$ cat src/rtl/i2s_tx_fifo.sv
// i2s_tx_fifo: two-deep stereo sample FIFO feeding an I2S transmitter slaved
// to codec-supplied bclk/lrclk. Everything runs on clk; bclk and lrclk are
// synchronized and edge-detected, and sdata is launched on bclk falling edges
// with the standard one-bclk I2S delay after each lrclk transition.
// Ports:
//   clk, resetn            system clock, async active-low reset
//   bclk, lrclk            codec bit / word clocks (asynchronous inputs)
//   sdata                  registered I2S serial data to the codec
//   in_left, in_right      signed stereo sample pair
//   in_valid, in_ready     upstream handshake (pair accepted on valid && ready)
//   frame_strobe           one-clk pulse when a left word is loaded
//   underrun_count         saturating count of frames sent without a fresh pair
module i2s_tx_fifo #(
  parameter int unsigned BITSIZE = 16,
  parameter int unsigned CNTSIZE = 16
) (
  input  logic               clk,
  input  logic               resetn,
  input  logic               bclk,
  input  logic               lrclk,
  output logic               sdata,
  input  logic [BITSIZE-1:0] in_left,
  input  logic [BITSIZE-1:0] in_right,
  input  logic               in_valid,
  output logic               in_ready,
  output logic               frame_strobe,
  output logic [CNTSIZE-1:0] underrun_count
);

  localparam int unsigned PW = 2 * BITSIZE;
  localparam int unsigned CW = $clog2(BITSIZE + 1);

  // Synchronizer chains: [0] and [1] are the 2-flop synchronizer, [2] the delay flop.
  logic [2:0]         bclk_sync_q, bclk_sync_d;
  logic [2:0]         lr_sync_q, lr_sync_d;
  logic [1:0]         prime_q, prime_d;
  logic [PW-1:0]      mem_q [2];
  logic [PW-1:0]      mem_d [2];
  logic               wr_ptr_q, wr_ptr_d;
  logic               rd_ptr_q, rd_ptr_d;
  logic [1:0]         occ_q, occ_d;
  logic               in_ready_q, in_ready_d;
  logic               armed_q, armed_d;
  logic               started_q, started_d;
  logic [PW-1:0]      held_q, held_d;
  logic [BITSIZE-1:0] shreg_q, shreg_d;
  logic [CW-1:0]      bitcnt_q, bitcnt_d;
  logic               sdata_q, sdata_d;
  logic               strobe_q, strobe_d;
  logic [CNTSIZE-1:0] ucnt_q, ucnt_d;

  logic               edge_en;
  logic               bclk_fall;
  logic               lr_fall;
  logic               lr_rise;
  logic               push;
  logic               pop;
  logic               fifo_nonempty;
  logic [PW-1:0]      fifo_head;

  // Edge detection; suppressed until the delay flop holds a real sample so
  // that a level already present at reset release never looks like an edge.
  always_comb begin
    edge_en       = (prime_q == 2'd3);
    bclk_fall     = edge_en & bclk_sync_q[2] & ~bclk_sync_q[1];
    lr_fall       = edge_en & lr_sync_q[2] & ~lr_sync_q[1];
    lr_rise       = edge_en & started_q & ~lr_sync_q[2] & lr_sync_q[1];
    fifo_nonempty = (occ_q != 2'd0);
    fifo_head     = mem_q[rd_ptr_q];
    push          = in_valid & in_ready_q;
    pop           = lr_fall & fifo_nonempty;
  end

  // Next-state logic for FIFO, frame control and serializer.
  always_comb begin
    bclk_sync_d = {bclk_sync_q[1:0], bclk};
    lr_sync_d   = {lr_sync_q[1:0], lrclk};
    prime_d     = (prime_q == 2'd3) ? prime_q : prime_q + 2'd1;
    mem_d       = mem_q;
    wr_ptr_d    = wr_ptr_q;
    rd_ptr_d    = rd_ptr_q;
    occ_d       = occ_q;
    armed_d     = armed_q;
    started_d   = started_q;
    held_d      = held_q;
    shreg_d     = shreg_q;
    bitcnt_d    = bitcnt_q;
    sdata_d     = sdata_q;
    strobe_d    = lr_fall;
    ucnt_d      = ucnt_q;

    if (push) begin
      mem_d[wr_ptr_q] = {in_left, in_right};
      wr_ptr_d        = ~wr_ptr_q;
      armed_d         = 1'b1;
    end
    if (pop) begin
      rd_ptr_d = ~rd_ptr_q;
      held_d   = fifo_head;
    end
    case ({push, pop})
      2'b10:   occ_d = occ_q + 2'd1;
      2'b01:   occ_d = occ_q - 2'd1;
      default: occ_d = occ_q;
    endcase
    in_ready_d = (occ_d < 2'd2);

    if (lr_fall) begin
      started_d = 1'b1;
      if (!fifo_nonempty && armed_q && !(&ucnt_q)) begin
        ucnt_d = ucnt_q + CNTSIZE'(1);
      end
    end

    // A load takes priority over a coincident bclk edge and truncates any word in flight.
    if (lr_fall) begin
      shreg_d  = fifo_nonempty ? fifo_head[PW-1:BITSIZE] : held_q[PW-1:BITSIZE];
      bitcnt_d = '0;
      sdata_d  = 1'b0;
    end else if (lr_rise) begin
      shreg_d  = held_q[BITSIZE-1:0];
      bitcnt_d = '0;
      sdata_d  = 1'b0;
    end else if (bclk_fall) begin
      if (bitcnt_q < CW'(BITSIZE)) begin
        sdata_d  = shreg_q[BITSIZE-1];
        shreg_d  = shreg_q << 1;
        bitcnt_d = bitcnt_q + CW'(1);
      end else begin
        sdata_d  = 1'b0;
      end
    end
  end

  // State register.
  always_ff @(posedge clk or negedge resetn) begin
    if (!resetn) begin
      bclk_sync_q <= '0;
      lr_sync_q   <= '0;
      prime_q     <= '0;
      for (int i = 0; i < 2; i++) begin
        mem_q[i] <= '0;
      end
      wr_ptr_q    <= 1'b0;
      rd_ptr_q    <= 1'b0;
      occ_q       <= '0;
      in_ready_q  <= 1'b0;
      armed_q     <= 1'b0;
      started_q   <= 1'b0;
      held_q      <= '0;
      shreg_q     <= '0;
      bitcnt_q    <= '0;
      sdata_q     <= 1'b0;
      strobe_q    <= 1'b0;
      ucnt_q      <= '0;
    end else begin
      bclk_sync_q <= bclk_sync_d;
      lr_sync_q   <= lr_sync_d;
      prime_q     <= prime_d;
      mem_q       <= mem_d;
      wr_ptr_q    <= wr_ptr_d;
      rd_ptr_q    <= rd_ptr_d;
      occ_q       <= occ_d;
      in_ready_q  <= in_ready_d;
      armed_q     <= armed_d;
      started_q   <= started_d;
      held_q      <= held_d;
      shreg_q     <= shreg_d;
      bitcnt_q    <= bitcnt_d;
      sdata_q     <= sdata_d;
      strobe_q    <= strobe_d;
      ucnt_q      <= ucnt_d;
    end
  end

  assign sdata          = sdata_q;
  assign in_ready       = in_ready_q;
  assign frame_strobe   = strobe_q;
  assign underrun_count = ucnt_q;

endmodule

$ cat config.mk
export PLATFORM = asap7
export DESIGN_NAME = i2s_tx_fifo
export DESIGN_NICKNAME = d
export VERILOG_FILES = /design/src/rtl/i2s_tx_fifo.sv
export SDC_FILE = /design/constraint.sdc
export NUM_CORES = 1
export LEC_CHECK = 0
export ABC_AREA = 1
export BUFFER_PORTS_ARGS = -buffer_cell BUFx2_ASAP7_75t_R
export CORE_ASPECT_RATIO = 2
export CORE_MARGIN = 0.75
export CORE_UTILIZATION = 50
export CORNER = TC
export CTS_CLUSTER_SIZE = 10
export DETAILED_ROUTE_END_ITERATION = 8
export GPL_ROUTABILITY_DRIVEN = 0
export GPL_TIMING_DRIVEN = 0
export PLACE_DENSITY = 0.78
export SYNTH_ARGS = -nofsm -noshare
export SYNTH_HDL_FRONTEND = slang
export SYNTH_SLANG_ARGS = --single-unit
$ cat constraint.sdc
# times in ps, capacitances in fF
create_clock -name clk -period 370 [get_ports clk]
set_clock_uncertainty 5 [all_clocks]
set_input_delay 55.5 -clock clk [delete_from_list [all_inputs] [get_ports clk]]
set_output_delay 55.5 -clock clk [all_outputs]
set_load 2 [all_outputs]
$ cat asap7_excerpts/config.mk
# Some lines of asap7/config.mk
# A value set with ?= is a default, which the design's own settings replace.
export DONT_USE_CELLS          = *x1p*_ASAP7* *xp*_ASAP7*
export DONT_USE_CELLS          += SDF* ICG*
export PLACE_DENSITY ?= 0.60
export MIN_ROUTING_LAYER       ?= M2
export MIN_CLK_ROUTING_LAYER   ?= M4
export MAX_ROUTING_LAYER       ?= M7
$ cat asap7_excerpts/tech.lef
# Some lines of asap7/lef/asap7_tech_1x_201209.lef
LAYER M2
  TYPE ROUTING ;
  DIRECTION HORIZONTAL ;
  WIDTH 0.018 ;
  PITCH 0.045 0.036 ;
END M2
LAYER M3
  TYPE ROUTING ;
  DIRECTION VERTICAL ;
  PITCH 0.036 ;
  WIDTH 0.018 ;
END M3
LAYER M4
  TYPE ROUTING ;
  DIRECTION HORIZONTAL ;
  PITCH 0.048 ;
  WIDTH 0.024 ;
END M4
LAYER M5
  TYPE ROUTING ;
  DIRECTION VERTICAL ;
  PITCH 0.048 ;
  WIDTH 0.024 ;
END M5
LAYER M6
  TYPE ROUTING ;
  DIRECTION HORIZONTAL ;
  PITCH 0.064 ;
  WIDTH 0.032 ;
END M6
LAYER M7
  TYPE ROUTING ;
  DIRECTION VERTICAL ;
  PITCH 0.064 ;
  WIDTH 0.032 ;
  TYPE ROUTING ;
  DIRECTION VERTICAL ;
END M7
# Some lines of asap7/lef/asap7sc7p5t_28_R_1x_220121a.lef
SITE asap7sc7p5t
  CLASS CORE ;
  SIZE 0.054 BY 0.270 ;
END asap7sc7p5t
$ cat asap7_excerpts/setRC.tcl
# Some lines of asap7/setRC.tcl
# kohm/um and fF/um, for estimates until the routed wires are extracted.
set_layer_rc -layer M2 -resistance 4.62311E-02 -capacitance 1.84542E-01
set_layer_rc -layer M3 -resistance 3.63251E-02 -capacitance 1.53955E-01
set_layer_rc -layer M4 -resistance 2.03083E-02 -capacitance 1.89434E-01
set_layer_rc -layer M5 -resistance 1.93005E-02 -capacitance 1.71593E-01
set_layer_rc -layer M6 -resistance 1.18619E-02 -capacitance 1.76146E-01
set_layer_rc -layer M7 -resistance 1.25311E-02 -capacitance 1.47030E-01
set_wire_rc -signal -resistance 3.23151E-02 -capacitance 1.73323E-01
set_wire_rc -clock -resistance 5.13971E-02 -capacitance 1.44549E-01
$ cat asap7_excerpts/cells.lib
/* An excerpt, not the whole library; the values are those that the flow read. It holds, for a
   selection of cell families, the type with the most instances after synthesis of run 1. Some cells
   of the worst setup path after layout of run 1 are included. Some of that path's arcs have their
   delay table, in full. Units and nominal conditions, the same in each file, are given once.
   Everything else is left out. */
/* asap7/lib/NLDM/asap7sc7p5t_AO_RVT_TT_nldm_211120.lib.gz */
library (asap7sc7p5t_AO_RVT_TT_nldm_211120) {
  delay_model : table_lookup;
  capacitive_load_unit (1,ff);
  leakage_power_unit : "1pW";
  time_unit : "1ps";
  voltage_unit : "1V";
  nom_temperature : 25;
  nom_voltage : 0.7;
  operating_conditions (PVT_0P7V_25C) {
    process : 1;
    temperature : 25;
    voltage : 0.7;
  }
  cell (AO21x1_ASAP7_75t_R) {
    area : 0.08748;
    leakage_power () {
      value : 121.333;
    }
    pin (Y) {
      direction : output;
      function : "(A1 * A2) + (B)";
    }
    pin (A1) {
      direction : input;
      capacitance : 0.556025;
    }
    pin (A2) {
      direction : input;
      capacitance : 0.57002;
    }
    pin (B) {
      direction : input;
      capacitance : 0.570737;
    }
  }
}
/* asap7/lib/NLDM/asap7sc7p5t_INVBUF_RVT_TT_nldm_220122.lib.gz */
library (asap7sc7p5t_INVBUF_RVT_TT_nldm_211120) {
  lu_table_template (delay_template_7x7_x1) {
    variable_1 : input_net_transition;
    variable_2 : total_output_net_capacitance;
  }
  cell (INVx1_ASAP7_75t_R) {
    area : 0.04374;
    leakage_power () {
      value : 51.1588;
    }
    pin (Y) {
      direction : output;
      function : "!A";
    }
    pin (A) {
      direction : input;
      capacitance : 0.619928;
    }
  }
  cell (INVx3_ASAP7_75t_R) {
    area : 0.0729;
    pin (Y) {
      direction : output;
      function : "!A";
      timing () {
        related_pin : "A";
        timing_sense : negative_unate;
        timing_type : combinational;
        cell_rise (delay_template_7x7_x1) {
          index_1 ("5, 10, 20, 40, 80, 160, 320");
          index_2 ("1.44, 2.88, 5.76, 11.52, 23.04, 46.08, 92.16");
          values ( \
            "5.67439, 7.67368, 11.4875, 19.1466, 34.3457, 64.7798, 125.608", \
            "7.34111, 9.49277, 13.3293, 20.9663, 36.239, 66.6244, 127.381", \
            "9.74644, 12.6132, 17.0909, 24.6852, 39.9343, 70.3694, 131.102", \
            "12.9711, 17.0825, 23.2044, 32.3012, 47.6313, 77.7937, 138.528", \
            "17.4145, 23.0968, 31.5099, 44.1466, 62.6598, 93.1157, 153.597", \
            "23.4806, 31.1677, 43.0006, 60.4669, 86.3194, 123.729, 184.515", \
            "31.9777, 42.3692, 58.5089, 82.7628, 118.345, 170.344, 244.917" \
          );
        }
      }
    }
    pin (A) {
      direction : input;
      capacitance : 1.76686;
    }
  }
}
/* asap7/lib/NLDM/asap7sc7p5t_SEQ_RVT_TT_nldm_220123.lib */
library (asap7sc7p5t_SEQ_RVT_TT_nldm_220123) {
  cell (DFFASRHQNx1_ASAP7_75t_R) {
    area : 0.37908;
    leakage_power () {
      value : 288.555;
    }
    pin (QN) {
      direction : output;
      function : "IQN";
    }
    pin (CLK) {
      direction : input;
      capacitance : 0.462899;
    }
    pin (D) {
      direction : input;
      capacitance : 0.561679;
    }
    pin (RESETN) {
      direction : input;
      capacitance : 0.73979;
    }
    pin (SETN) {
      direction : input;
      capacitance : 1.07945;
    }
    ff (IQN,IQNN) {
      clear : "!SETN";
      clocked_on : "CLK";
      next_state : "!D";
      preset : "!RESETN";
    }
  }
}
/* asap7/lib/NLDM/asap7sc7p5t_SIMPLE_RVT_TT_nldm_211120.lib.gz */
library (asap7sc7p5t_SIMPLE_RVT_TT_nldm_211120) {
  lu_table_template (delay_template_7x7_x1) {
    variable_1 : input_net_transition;
    variable_2 : total_output_net_capacitance;
  }
  cell (NOR2x1_ASAP7_75t_R) {
    area : 0.08748;
    leakage_power () {
      value : 82.0628;
    }
    pin (Y) {
      direction : output;
      function : "(!A * !B)";
    }
    pin (A) {
      direction : input;
      capacitance : 1.00136;
    }
    pin (B) {
      direction : input;
      capacitance : 1.01718;
    }
  }
  cell (NOR2x2_ASAP7_75t_R) {
    area : 0.1458;
    pin (Y) {
      direction : output;
      function : "(!A * !B)";
      timing () {
        related_pin : "B";
        timing_sense : negative_unate;
        timing_type : combinational;
        cell_fall (delay_template_7x7_x1) {
          index_1 ("5, 10, 20, 40, 80, 160, 320");
          index_2 ("1.44, 2.88, 5.76, 11.52, 23.04, 46.08, 92.16");
          values ( \
            "7.57852, 10.0167, 14.8267, 24.2517, 43.0262, 80.4816, 155.398", \
            "9.17407, 11.6296, 16.5004, 25.9813, 44.7766, 82.1907, 157.094", \
            "11.8038, 14.945, 20.0166, 29.4381, 48.2054, 85.619, 160.568", \
            "15.4181, 19.7415, 26.3428, 36.6075, 55.2911, 92.6431, 167.442", \
            "20.3562, 26.1443, 35.2838, 48.8873, 69.9344, 107.437, 181.927", \
            "27.1927, 35.0518, 47.4939, 66.1956, 94.2054, 136.107, 210.979", \
            "36.7279, 47.3142, 63.9741, 89.743, 127.333, 184.934, 269.099" \
          );
        }
      }
    }
    pin (A) {
      direction : input;
      capacitance : 1.93079;
    }
    pin (B) {
      direction : input;
      capacitance : 2.05083;
    }
  }
}
-- After elaboration in Yosys (flattened, before gate mapping)
Cells that the tools add are included.
Widths: inputs -> output; s select.
- input bits: 37
- output and inout port bits: 19
- flip-flop bits (word level): 150
- word-level logic and storage cells: 77
- eq/ne operators: 3
- muxes and demuxes: 20
- reductions and logical operators: 11
- add/subtract/negate cells: 5
- bitwise gates (word level): 16
- order comparisons: 5
- operators with widths (kind ; number):
    $mux 32 ; 4
    $mux 16 ; 5
    $bwmux 64 ; 1
    $demux 32 s1 ; 1
    $mux 5 ; 4
    $add 16x1->16 const B ; 1
    $reduce_and 16->1 ; 1
    $and 1x1->1 ; 9
    $reduce_bool 3->1 ; 2
    $add 5x1->5 const B ; 1
    $lt 5x5->1 const B ; 1
    $not 1->1 ; 5
    $add 2x1->2 const B ; 2
    $eq 2x2->1 const B ; 2
    $ge 2x2->1 const B ; 2
    $mux 1 ; 4
    $not 1->2 ; 2
    $pmux 2 s2 ; 1
    $reduce_and 2->1 ; 2
    $logic_and 1x1->1 ; 3
    $eq 2x1->1 const B ; 1
    $logic_not 1->1 ; 2
    $lt 2x1->1 const B ; 1
    $lt 2x2->1 const B ; 1
    other kinds (2) ; 2

-- Depth between registers and ports, before layout
Gate-level depths: netlist of run 1.
- word-level depth: 7
- mapped depth: 10
- gate-level depth less buffers: 8

-- Worst setup path after synthesis of run 1
Ideal clock, no wire load.
- path type: register to register
- start point: reg prime_q[1]
- end point: reg ucnt_q[5] (netlist: underrun_count[5])
- buffers on the path: 2
- arrival: 249.4 ps
- clock period less this slack: 279.2 ps
- cell stages (with the launch flop): 11
- setup time: 24.8 ps
- setup slack: 90.8 ps
- required time: 340.2 ps
- path through: DFFASRHQNx1 > NOR2x2 > INVx3 > NOR2x2 > BUFx6f > NAND3x2 > INVx2 > OAI21x1 > BUFx12f > NOR2x2 > AOI21x1
- word-level cells in the longest chain between the ends: 4
- ends and longest elaborated chain (what ; line ; RTL):
    from (decl) ; 36 ; logic [1:0] prime_q, prime_d;
    from (signal assigned) ; 159 ; prime_q <= prime_d;
    $eq 2x2->1 ; 64 ; edge_en = (prime_q == 2'd3);
    $and 1x1->1 (2 in series) ; 66 ; lr_fall = edge_en & lr_sync_q[2] & ~lr_sync_q[1];
    $reduce_and 2->1 (no line) ; n/a ;
    to (signal assigned) ; 172 ; ucnt_q <= ucnt_d;
    to (decl) ; 50 ; logic [CNTSIZE-1:0] ucnt_q, ucnt_d;
No other way between the ends.
A chain may end at the register's enable or synchronous reset.

-- Final worst setup path of run 1
- start point: reg prime_q[1]
- end point: reg shreg_q[6]
- word-level cells in the longest chain between the ends: 6
- elaborated cells between the ends (all ways): 13
- classes of those cells: 1 x eq/ne; 2 x mux; 7 x bitwise; 3 x reduce/logical
- ends and longest elaborated chain (what ; line ; RTL):
    $eq 2x2->1 * ; 64 ;
    $and 1x1->1 (3 in series) ; 67 ; lr_rise = edge_en & started_q & ~lr_sync_q[2] & lr_sync_q[1];
    $reduce_bool 3->1 (no line) / $mux 16 (equally long branches) ; n/a ;
    $reduce_and 2->1 (no line) / $mux 16 (equally long branches) ; n/a ;
    to (signal assigned) ; 168 ; shreg_q <= shreg_d;
    to (decl) ; 46 ; logic [BITSIZE-1:0] shreg_q, shreg_d;
Mark *: on every way between the ends. The rest lies on a longest branch, timed or not.

-- The excerpt's cells in the synthesized netlist of run 1
- cells by type (cell ; number ; total area (um^2)):
    DFFASRHQNx1 ; 150 ; 56.862
    AO21x1 ; 130 ; 11.372
    NOR2x1 ; 96 ; 8.398
    INVx1 ; 84 ; 3.674
    NOR2x2 ; 9 ; 1.312
    INVx3 ; 2 ; 0.146
    types not in the excerpt (24) ; 259 ; 28.154
    total ; 730 ; 109.919

-- Cell delays on the worst setup path of the routed design of run 1
Extracted parasitics: loads include the wires, and delays are computed at the effective capacitance, not at the whole load.
- path type: register to register
- clock arrival at the launching flip-flop: 83.9 ps
- arc by arc (cell ; arc ; edges ; input wire delay (ps) ; slew at the input (ps) ; fanout ; output load (fF) ; cell delay (ps) ; output arrival (ps)):
    DFFASRHQNx1 ; CLK->QN ; rise->rise ; 0.0 ; 15.0 ; 3 ; 4.34 ; 75.3 ; 159.2
    NOR2x2 ; A->Y ; rise->fall ; 0.6 ; 53.6 ; 3 ; 4.87 ; 28.9 ; 188.7
    INVx3 ; A->Y ; fall->rise ; 0.5 ; 31.9 ; 1 ; 2.18 ; 13.4 ; 202.7
    NOR2x2 ; B->Y ; rise->fall ; 0.2 ; 15.2 ; 3 ; 5.61 ; 17.4 ; 220.3
    INVx2 ; A->Y ; fall->rise ; 0.4 ; 29.0 ; 3 ; 4.36 ; 20.4 ; 241.1
    NAND2x2 ; A->Y ; rise->fall ; 0.5 ; 26.4 ; 6 ; 6.07 ; 19.1 ; 260.7
    NOR2x2 ; A->Y ; fall->rise ; 0.4 ; 32.6 ; 4 ; 4.26 ; 21.8 ; 283.0
    BUFx4f ; A->Y ; rise->rise ; 0.5 ; 28.5 ; 10 ; 14.97 ; 33.8 ; 317.3
    NOR3x1 ; A->Y ; rise->fall ; 5.3 ; 43.3 ; 1 ; 3.41 ; 29.8 ; 352.3
    AOI21x1 ; A1->Y ; fall->rise ; 1.0 ; 35.3 ; 1 ; 0.72 ; 15.5 ; 368.9
- arrival: 368.9 ps
- required time: 428.8 ps
- setup slack: 59.9 ps

==> summary.md, run 1 <==
| Metric | Value |
|---|---|
| Total Power | between 2 and 2.5 mW |
| Routed Antenna Nets | 0 |
| Req. time, crit path | 429 ps |
| Sw Pwr | 714.6 uW |
| H-tree Lvls | 4 |
| Clock latency at the later pin of the worst-skew pair | about 85 ps |
| Layout Nets | around 1100 |
| Top cells by area, synth | DFFASRHQNx1 52%, AO21x1 10%, NOR2x1 7.6% |
| Setup Viol. Count Final | 0 |
| WL per Instance | about 1.7 um |
| Drt initial violations | 84 |
| Clock-pin slew on the worst setup and hold paths | roughly 15 ps |
| Worst VDD drop | between 8000 and 9000 uV |
| Crit path kind | flop to flop |
| WL final | slightly above 2000 um |
| Syn avg cell area | between 0.15 and 0.2 um^2 |
| Routed vias/inst | about 6 |
| Pre-Repair DR Iteration Count | 4 |
| CTS tree | built |
| Synth Flop Type | DFFASRHQNx1 |
| #FFs+latches synth | 150 |
| Worst min-delay path class | primary input to flop |
| Lkg Pwr | ~89 nW |
| Number of diodes | 0 |
| Die Y | ~22 um |
| Post_cts resized | 0 |
| Reg power frac | around 41% |
| Net Sw Frac | between 30 and 40% |
| M3 wire len | around 1200 um |
| Largest buffer count on any clock path | 2 |
| Residual DRC | 0 |
| Vias | between 7000 and 8000 |
| Period utilization | between 80% and 90% |
| Cell with the most instances after synthesis | DFFASRHQNx1 |
| Slew Limit Fails | 0 |
| Fmax | 3224 MHz |
| Mapped Area | ~110 um^2 |
| Port Buffers | 55 |
| Yosys warns | 1 |
| Top Ports | 56 |
| GRT overflow | 0 |
| Worst EP arrival | about 370 ps |
| Vias in the first global route | 6876 |
| Clock Power Share | 21.9% |
| Slew margin rel. | between 60% and 70% |
| Clk sinks | 150 |
| TNS Setup | 0 ps |
| # hold bufs at CTS | 44 |
| WL M2 | ~640 um |
| First-pass GRT wire length | 3326 um |
| CP max FO | 10 |
| Final Hold Violating Endpoints | 0 |
| Status | complete, no violations |
| Asr flop ratio synth | 100.0% |
| Total GRT Usage | under 10% |
| Initial Utilization | 50.47% |
| Crit end category | flop |
| Clk root buf | BUFx4 |
| CORE AREA | between 200 and 250 um^2 |
| Register Area | between 50 and 60 um^2 |
| Max-cap violation count | 0 |
| Post-DP HPWL | 1549 um |
| Slew @ Worst Pin | between 100 and 150 ps |
| Post-synth top cells | 150 x DFFASRHQNx1, 130 x AO21x1, 96 x NOR2x1 |
| Die area | ~270 um^2 |
| Synth unique cells | 30 |
| Power Dens Cells | between 15000 and 20000 mW/mm^2 |
| CTS Buf Count | 17 |
| Post-synthesis sequential area ratio | between 50% and 60% |
| Post-CTS Setup Bufs | 0 |
| Fillers | roughly 1100 |
| Final WS setup | between 50 and 60 ps |
| M4 wire length | approximately 120 um |
| Site Rows | between 70 and 80 |
| Largest net degree at the start of global routing | 43 |
| Startpoint Class | flop |
| Die X | ~12 um |
| Synth top area share | roughly half |
| Cell taking the most area after synthesis | DFFASRHQNx1 |
| Unrepaired setup endpoints after global routing | false |
| Layout cell share with drive strength beyond 1 | 26.75% |
| Area occupied by multi-input gates | about 46 um^2 |
| Post-synthesis instance total | between 700 and 800 |
| Worst slack at placement | 61.43 ps |
| Fin crit period | about 310 ps |
| Final Util | between 60 and 70% |
| Int Power | around 1.4 mW |
| Area grow syn2layout | 23.48% |
| Part of the power in combinational logic | a little under two fifths |
[registers in the layout (all words and copies together) (netlist names), 3 cells and up]
register	cells
bclk_sync_q	3
bitcnt_q	5
held_q	32
lr_sync_q	3
mem_q	64
shreg_q	16
underrun_count	16
[kinds of logic after synthesis]
kind of cell	Yosys count	share of synthesized area, %
AND/OR/NAND/NOR	232	21.14
flip-flops	150	51.73
AO/OA/AOI/OAI	203	18.15
XOR/XNOR	15	2.189
buffers and inverters	129	6.752
other	1	0.03979
[cell type report]
cell class / count / area share, %
Tie cell: 150 / 4.834
Clock inverter: 5 / 0.3008
Tap cell: 154 / 3.309
Clock buffer: 26 / 3.609
Timing Repair Buffer: 118 / 6.993
Inverter: 89 / 2.943
Sequential cell: 150 / 41.90
Multi-Input combinational cell: 450 / 33.59
Buffer: 40 / 2.524
[routing by layer]
layer	share of wire, %	vias to the layer above	track usage (%)
M7	0	-	0
M6	0	0	0
M5	2.7	0	2.999
M4	5.9	38	2.157
M3	60	308	23.35
M2	31	4026	17.61
M1	-	2772	-
[power groups by stage]
| stage | Combinational [mW] | Clock, mW | Sequential [mW] |
|---|---|---|---|
| after floorplan | 0.644 | 0 | 0.845 |
| after global placement | 0.737 | 0 | 0.860 |
| after detailed placement | 0.749 | 0 | 0.860 |
| after CTS | 0.760 | 0.456 | 0.852 |
| after global routing | 0.801 | 0.472 | 0.863 |
| final | 0.764 | 0.452 | 0.851 |
[per-stage QoR]
step / instance area (um^2) / hold slack, ps / std cells
finish: 135.7 / 4.757 / 1182
global route: 135.7 / 0.01025 / 1182
CTS: 134.6 / 0.05042 / 1166
detailed placement: 126.0 / 43.22 / 1091
global placement: 124.9 / 42.64 / 1088
floorplan: 116.4 / 29.34 / 879
[final timing paths]
path,start,endpoint,slack (ps),cells past startpoint
worst max-delay path,prime_q[1],shreg_q[6],60,9
worst min-delay path,in_left[8],mem_q[24],5,3
worst max register to register,prime_q[1],shreg_q[6],60,9
worst min register to register,lr_sync_q[0],lr_sync_q[1],43,1
max in group asynchronous,resetn,mem_q[40],223,6
min in group asynchronous,resetn,mem_q[49],19,4
[layout by cell type, fill, tap and decap left out, types with 2 or more instances in the layout]
cell and count:
DFFASRHQNx1 150, TIEHIx1 150, BUFx2 144, AO21x1 130, NOR2x1 96, INVx1 84, AOI21x1 40, AND3x1 36
NAND2x1 32, AND2x2 23, BUFx10 18, OA211x2 16, XOR2x2 14, NOR3x1 14, OAI21x1 13, NAND2x2 12
NOR2x2 9, BUFx3 6, BUFx8 6, OR3x1 5, INVx3 4, INVx2 3, NAND3x2 3, INVx4 3
BUFx6f 2, BUFx4f 2, OA21x2 2, BUFx4 2, BUFx16f 2
[worst max-delay path: stages, from the launching register on]
cell and delay, ps:
DFFASRHQNx1 75, NOR2x2 29, INVx3 13, NOR2x2 17, INVx2 20, NAND2x2 19
NOR2x2 22, BUFx4f 34, NOR3x1 30, AOI21x1 16
No activity file was read; power rests on OpenSTA's default activity.
==> run 2, diff against run 1 <==
==> constraint.sdc (replaced) <==
# times in ps, capacitances in fF
create_clock -name clk -period 305 [get_ports clk]
set_clock_uncertainty 5 [all_clocks]
set_input_delay 45.75 -clock clk [delete_from_list [all_inputs] [get_ports clk]]
set_output_delay 45.75 -clock clk [all_outputs]
set_load 2 [all_outputs]
==> run 2 against run 1 <==
Compared with the run above:
- count of clock-buffer cells in the layout did not move
- design area rose by 1.8%
- register-to-register slack got worse by 52 ps
- hold slack improved by 3.4 ps
- sequential cell count did not move
- die area did not move
- critical path depth rose by 1
- total power rose by 22%
- sequential share of layout area fell by 0.76 points
- critical endpoint is now underrun_count[2]
- highest routed layer unchanged
==> summary.md, run 2 (synthesis results as in run 1) <==
| Metric | Value |
|---|---|
| Fillers | 1095 (-0.36%) |
| H-tree Lvls | 4 (unchanged) |
| Worst VDD drop | 9790 uV (+21%) |
| Final WS setup | 8.113 ps (-51.74 ps) |
| Clock latency at the later pin of the worst-skew pair | 86 ps (about the same) |
| Reg-to-Reg Start | prime_q[0] |
| Clk sinks | 150 (unchanged) |
| Routed vias/inst | 6.008 (-0.59%) |
| Largest net degree at the start of global routing | 43 (unchanged) |
| CTS Buf Count | 17 (unchanged) |
| Clock Power Share | 21.8% (about the same) |
| Worst EP arrival | 356 ps (-13 ps) |
| Critical Path Max Stage Delay | 72 ps (-3 ps) |
| Area grow syn2layout | 25.75% |
| CORE AREA | 217.8 um^2 (unchanged) |
| Max FFs per register | 64 (unchanged) |
| Clock-pin slew on the worst setup and hold paths | 15 ps (about the same) |
| Sw Pwr | 872.3 uW (+22%) |
| Crit path kind | flop to flop |
| Startpoint Class | flop |
| Hold depth | 4 (+1) |
| Slew Limit Fails | 0 (unchanged) |
| Cells on worst reg2reg path | 10 (+1) |
| WL final | 2071 um (+0.39%) |
| Final Hold Violating Endpoints | 0 (unchanged) |
| Slowest CP cell | DFFASRHQNx1 |
| Part of the power in combinational logic | 37.4% (+0.4 points) |
| WL per Instance | 1.712 um (-1.9%) |
| Vias | 7270 (+1.8%) |
| Area occupied by multi-input gates | 45.78 um^2 (+0.42%) |
| Reg power frac | 40.9% (-0.3 points) |
| R2r setup slk | 8 ps (-52 ps) |
| Top flop regs | mem_q x64, held_q x32 |
| Number of diodes | 0 (unchanged) |
| Power Dens Cells | 18280 mW/mm^2 (+20%) |
| Total GRT Usage | 9.653% (+0.056 points) |
| Req. time, crit path | 364 ps (-65 ps) |
| Final Util | 63.46% (+1.1 points) |
| Initial Utilization | 50.47% (unchanged) |
| Int Power | 1.654 mW (+22%) |
| Site Rows | 77 (unchanged) |
| Worst min-delay path class | primary input to flop |
| Crit end category | flop |
| Worst slack at placement | -3.571 ps (-65.00 ps) |
| Routed Antenna Nets | 0 (unchanged) |
| Residual DRC | 0 (unchanged) |
| Lkg Pwr | 92.59 nW (+3.6%) |
| Hold path start | lrclk |
| Total Power | 2.527 mW (+22%) |
| Slew @ Worst Pin | 178.2 ps (+59.34 ps) |
| Fmax | 3368 MHz (+4.5%) |
| Register Area | 56.86 um^2 (unchanged) |
| Reg-to-reg critical path endpoint | underrun_count[2] |
| Placement Cell Area | 126.0 um^2 (unchanged) |
| Pre-Repair DR Iteration Count | 4 (unchanged) |
| Unrepaired setup endpoints after global routing | true |
| Die Y | 22.47 um (unchanged) |
| Largest buffer count on any clock path | 2 (unchanged) |
| Crit path top cell by count | NOR2x2 |
| Die area | 269.3 um^2 (unchanged) |
| Status | complete, no violations |
| GRT overflow | 0 (unchanged) |
| Layout cell share with drive strength beyond 1 | 28.79% (+2.0 points) |
| Post-DP HPWL | 1549 um (unchanged) |
| Crit-path cells | NOR2x2 -> INVx3 -> NOR2x2 -> BUFx6f -> NAND3x2 -> INVx2 -> OAI21x1 -> BUFx12 -> NOR2x2 -> AOI21x1 |
| Setup Viol. Count Final | 0 (unchanged) |
| Most frequent cells in the layout | 160 x BUFx2, 150 x DFFASRHQNx1, 150 x TIEHIx1 |
| CTS tree | built |
| WHS | 8.110 ps (+3.353 ps) |
| Clk root buf | BUFx4 |
| Layout Nets | 1081 (+2.7%) |
| Hold EP | lr_sync_q[0] |
| Commonest non-fill, non-tap cell in the layout | BUFx2 |
| Top Ports | 56 (unchanged) |
| Slew margin rel. | 44.33% (-19 points) |
| Period utilization | 97.34% (+14 points) |
| Die X | 11.98 um (unchanged) |
| Fin crit period | 296.9 ps (-13.26 ps) |
| Port Buffers | 55 (unchanged) |
| Net Sw Frac | 34.52% (-0.039 points) |
| CP max FO | 5 (-5) |
| First-pass GRT wire length | 3367 um (+1.2%) |
| Max-cap violation count | 0 (unchanged) |
| Drt initial violations | 82 (-2.4%) |
| Largest register by flop count | mem_q |
| Vias in the first global route | 7030 (+2.2%) |
| Fin area | 138.2 um^2 (+1.8%) |
run 2: metal layers:
metal / GRT usage [%] / wire length [um]
M2: 17.68 / 644
M3: 23.57 / 1243
M4: 2.143 / 115
M5: 2.969 / 68
M6: 0 / 0
M7: 0 / 0
run 2: worst max path at each step:
stage	from	endpoint	slack (ps)	cells after the start
5_1_grt	prime_q[0]	underrun_count[2]	-3	10
6_report	prime_q[0]	underrun_count[2]	8	10
2_1_floorplan	prime_q[1]	underrun_count[5]	26	10
3_3_place_gp	resetn	mem_q[5]	-21	1
3_5_place_dp	prime_q[1]	shreg_q[6]	-4	9
4_1_cts	prime_q[0]	shreg_q[8]	1	8
run 2: cell type report:
type	instances	area share (%)
clock inverters	5	0.2954
plain buffers	40	2.489
inverters	89	2.890
repair buffers	146	8.523
well taps	154	3.249
tie cells	150	4.747
flip-flops and latches	150	41.14
multi-input cells	450	33.12
clock buffers	26	3.544
run 2: power by group through the flow:
stage	logic [mW]	registers [mW]	clock network, mW
2_1_floorplan	0.782	1.03	0
3_3_place_gp	0.893	1.04	0
3_5_place_dp	0.909	1.04	0
4_1_cts	0.929	1.03	0.554
5_1_grt	0.990	1.05	0.572
6_report	0.945	1.03	0.550
run 2: through the flow:
step                      setup TNS, ps  cells
after floorplan                       0    879
after global placement            -1389   1088
after detailed placement         -5.425   1091
after CTS                             0   1199
after global routing             -3.000   1210
final                                 0   1210
run 2: critical path, delay by kind of cell, from the launching register on:
kind | cells | cell delay, ps
buffers and inverters | 4 | 88
AND/OR/NAND/NOR | 4 | 75
flip-flops | 1 | 72
AO/OA/AOI/OAI | 2 | 29
run 2: what timing repair did:
action,CTS,global route
cloned,0,2
endpoints found under the hold margin,106,0
pin swaps,0,4
endpoints found under the setup margin,4,34
resized for setup,0,6
hold buffers,76,0
setup buffers,1,9
==> run 3, diff against run 2 <==
--- a/config.mk
+++ b/config.mk
@@ -16,6 +16,7 @@
 export GPL_ROUTABILITY_DRIVEN = 0
 export GPL_TIMING_DRIVEN = 0
 export PLACE_DENSITY = 0.78
+export RECOVER_POWER = 50
 export SYNTH_ARGS = -nofsm -noshare
 export SYNTH_HDL_FRONTEND = slang
 export SYNTH_SLANG_ARGS = --single-unit
==> run 3 against run 2 <==
Compared with the run above:
- register-to-register slack hardly changed
- global-route usage stayed put
- worst setup slack worse by 0.095 ps
- via count is 0.52% higher
- fmax hardly changed
- combinational power hardly changed
- die area stayed put
- critical path type unchanged
- critical endpoint is now underrun_count[7]
- largest cell class unchanged
- largest power group unchanged
- highest routed layer unchanged
==> summary.md, run 3 (synthesis results as in run 1) <==
| Metric | Value |
|---|---|
| Fmax | 3367 MHz (about the same) |
| Slew @ Worst Pin | 187.1 ps (+8.898 ps) |
| Crit-path cells | NOR2x2 -> INVx3 -> NOR2x2 -> BUFx6f -> NAND3x2 -> BUFx6f -> AOI21x1 -> AND2x2 -> NOR2x2 |
| Clk sinks | 150 (unchanged) |
| Slew Limit Fails | 0 (unchanged) |
| Fin crit period | 297.0 ps (+0.09520 ps) |
| Int Power | 1.651 mW (-0.20%) |
| Die area | 269.3 um^2 (unchanged) |
| Max-cap violation count | 0 (unchanged) |
| Startpoint Class | flop |
| Pre-Repair DR Iteration Count | 4 (unchanged) |
| Req. time, crit path | 365 ps (about the same) |
| Most frequent cells in the layout | 163 x BUFx2, 150 x DFFASRHQNx1, 150 x TIEHIx1 |
| Crit path top cell by count | NOR2x2 |
| Status | complete, no violations |
| Number of diodes | 0 (unchanged) |
| Layout Nets | 1081 (unchanged) |
| Reg power frac | 40.9% (about the same) |
| Clock Power Share | 21.8% (about the same) |
| Largest net degree at the start of global routing | 43 (unchanged) |
| Setup Viol. Count Final | 0 (unchanged) |
| Commonest non-fill, non-tap cell in the layout | BUFx2 |
| Power Dens Cells | 18370 mW/mm^2 (+0.48%) |
| Clock latency at the later pin of the worst-skew pair | 85 ps (about the same) |
| Slew margin rel. | 41.55% (-2.8 points) |
| Routed vias/inst | 6.040 (+0.52%) |
| Critical path buffers and inverters | 3 (-1) |
| WL final | 2075 um (+0.19%) |
| Fillers | 1102 (+0.64%) |
| Port Buffers | 55 (unchanged) |
| Residual DRC | 0 (unchanged) |
| Crit end category | flop |
| Net Sw Frac | 34.56% (+0.035 points) |
| Top flop regs | mem_q x64, held_q x32 |
| Post-DP HPWL | 1549 um (unchanged) |
| Worst EP arrival | 357 ps (about the same) |
| H-tree Lvls | 4 (unchanged) |
| Site Rows | 77 (unchanged) |
| Largest buffer count on any clock path | 2 (unchanged) |
| Die Y | 22.47 um (unchanged) |
| Part of the power in combinational logic | 37.3% (about the same) |
| Worst VDD drop | 9807 uV (+0.18%) |
| Area grow syn2layout | 24.96% |
| CTS tree | built |
| Sw Pwr | 871.9 uW (about the same) |
| Period utilization | 97.37% (about the same) |
| Top Ports | 56 (unchanged) |
| Top delay family on crit path | simple AND/OR/NAND/NOR gates |
| Largest register by flop count | mem_q |
| Vias | 7308 (+0.52%) |
| Initial Utilization | 50.47% (unchanged) |
| Lkg Pwr | 91.06 nW (-1.7%) |
| Unrepaired setup endpoints after global routing | true |
| Vias in the first global route | 7030 (unchanged) |
| GRT overflow | 0 (unchanged) |
| Final Util | 63.07% (-0.40 points) |
| Total GRT Usage | 9.653% (unchanged) |
| Worst min-delay path class | primary input to flop |
| CTS Buf Count | 17 (unchanged) |
| Max FFs per register | 64 (unchanged) |
| Clk root buf | BUFx4 |
| Die X | 11.98 um (unchanged) |
| First-pass GRT wire length | 3367 um (unchanged) |
| Final Hold Violating Endpoints | 0 (unchanged) |
| Total Power | 2.523 mW (-0.14%) |
| Slowest CP cell | DFFASRHQNx1 |
| CORE AREA | 217.8 um^2 (unchanged) |
| WL per Instance | 1.715 um (+0.19%) |
| CP max FO | 6 (+1) |
| Layout cell share with drive strength beyond 1 | 28.79% (unchanged) |
| Routed Antenna Nets | 0 (unchanged) |
| Drt initial violations | 103 (+26%) |
| Clock-pin slew on the worst setup and hold paths | 15 ps (about the same) |
| Crit path kind | flop to flop |
| Critical Path Max Stage Delay | 72 ps (about the same) |
[run 3: cell count changes in the layout (fill, tap and decap cells not counted)]
cell     before  now
BUFx24        1    0
BUFx16f       2    0
BUFx2       160  163
[run 3: area by class of cell]
| class | count | area (um^2) | share of cell area [%] |
|---|---|---|---|
| Buffer | 40 | 3.441 | 2.505 |
| Inverter | 89 | 3.995 | 2.908 |
| Tap cell | 154 | 4.491 | 3.269 |
| Multi-Input combinational cell | 450 | 45.78 | 33.33 |
| Sequential cell | 150 | 56.86 | 41.40 |
| Timing Repair Buffer | 146 | 10.92 | 7.950 |
| Clock inverter | 5 | 0.4082 | 0.2972 |
| Clock buffer | 26 | 4.899 | 3.567 |
| Tie cell | 150 | 6.561 | 4.777 |
[run 3: power groups by stage]
| stage | registers [mW] | clock network [mW] | logic [mW] |
|---|---|---|---|
| 2_1_floorplan | 1.03 | 0 | 0.782 |
| 3_3_place_gp | 1.04 | 0 | 0.893 |
| 3_5_place_dp | 1.04 | 0 | 0.909 |
| 4_1_cts | 1.03 | 0.554 | 0.929 |
| 5_1_grt | 1.05 | 0.572 | 0.986 |
| 6_report | 1.03 | 0.549 | 0.942 |
[run 3: per-stage QoR]
| step | cell area, um^2 | hold slack [ps] | setup TNS (ps) | setup slack (ps) | std cells |
|---|---|---|---|---|---|
| after floorplan | 116.4 | 19.59 | 0 | 25.80 | 879 |
| after global placement | 124.9 | 42.64 | -1389 | -21.29 | 1088 |
| after detailed placement | 126.0 | 43.22 | -5.425 | -3.571 | 1091 |
| after CTS | 137.0 | 4.744 | 0 | 1.222 | 1199 |
| after global routing | 137.4 | 3.916 | -3.000 | -2.564 | 1210 |
| final | 137.4 | 8.568 | 0 | 8.018 | 1210 |
[run 3: timing repair]
item / CTS / global route
gates resized for setup: 0 / 6
setup buffers: 1 / 9
pin swaps: 0 / 4
endpoints found under the hold margin: 106 / 0
setup endpoints to repair: 4 / 34
hold buffers: 76 / 0
gates cloned: 0 / 2
[run 3: worst reg2reg max path, stage delays in order, from the launching register on]
cell	delay (ps)
DFFASRHQNx1	72
NOR2x2	28
INVx3	14
NOR2x2	18
BUFx6f	28
NAND3x2	21
BUFx6f	21
AOI21x1	24
AND2x2	37
NOR2x2	10
[run 3: layer usage]
metal	routed length [um]	vias up	global-route usage, %
M1	-	2827	-
M2	647	4113	17.68
M3	1248	325	23.57
M4	113	43	2.143
M5	66	0	2.969
M6	0	0	0
M7	0	-	0
[run 3: final timing paths]
check / start / end / slack, ps / cells past startpoint
max: prime_q[0] / underrun_count[7] / 8 / 9
min: lrclk / lr_sync_q[0] / 9 / 4
max reg2reg: prime_q[0] / underrun_count[7] / 8 / 9
min reg2reg: lr_sync_q[0] / lr_sync_q[1] / 43 / 1
max in group asynchronous: resetn / mem_q[37] / 84 / 6
min in group asynchronous: resetn / underrun_count[14] / 42 / 5
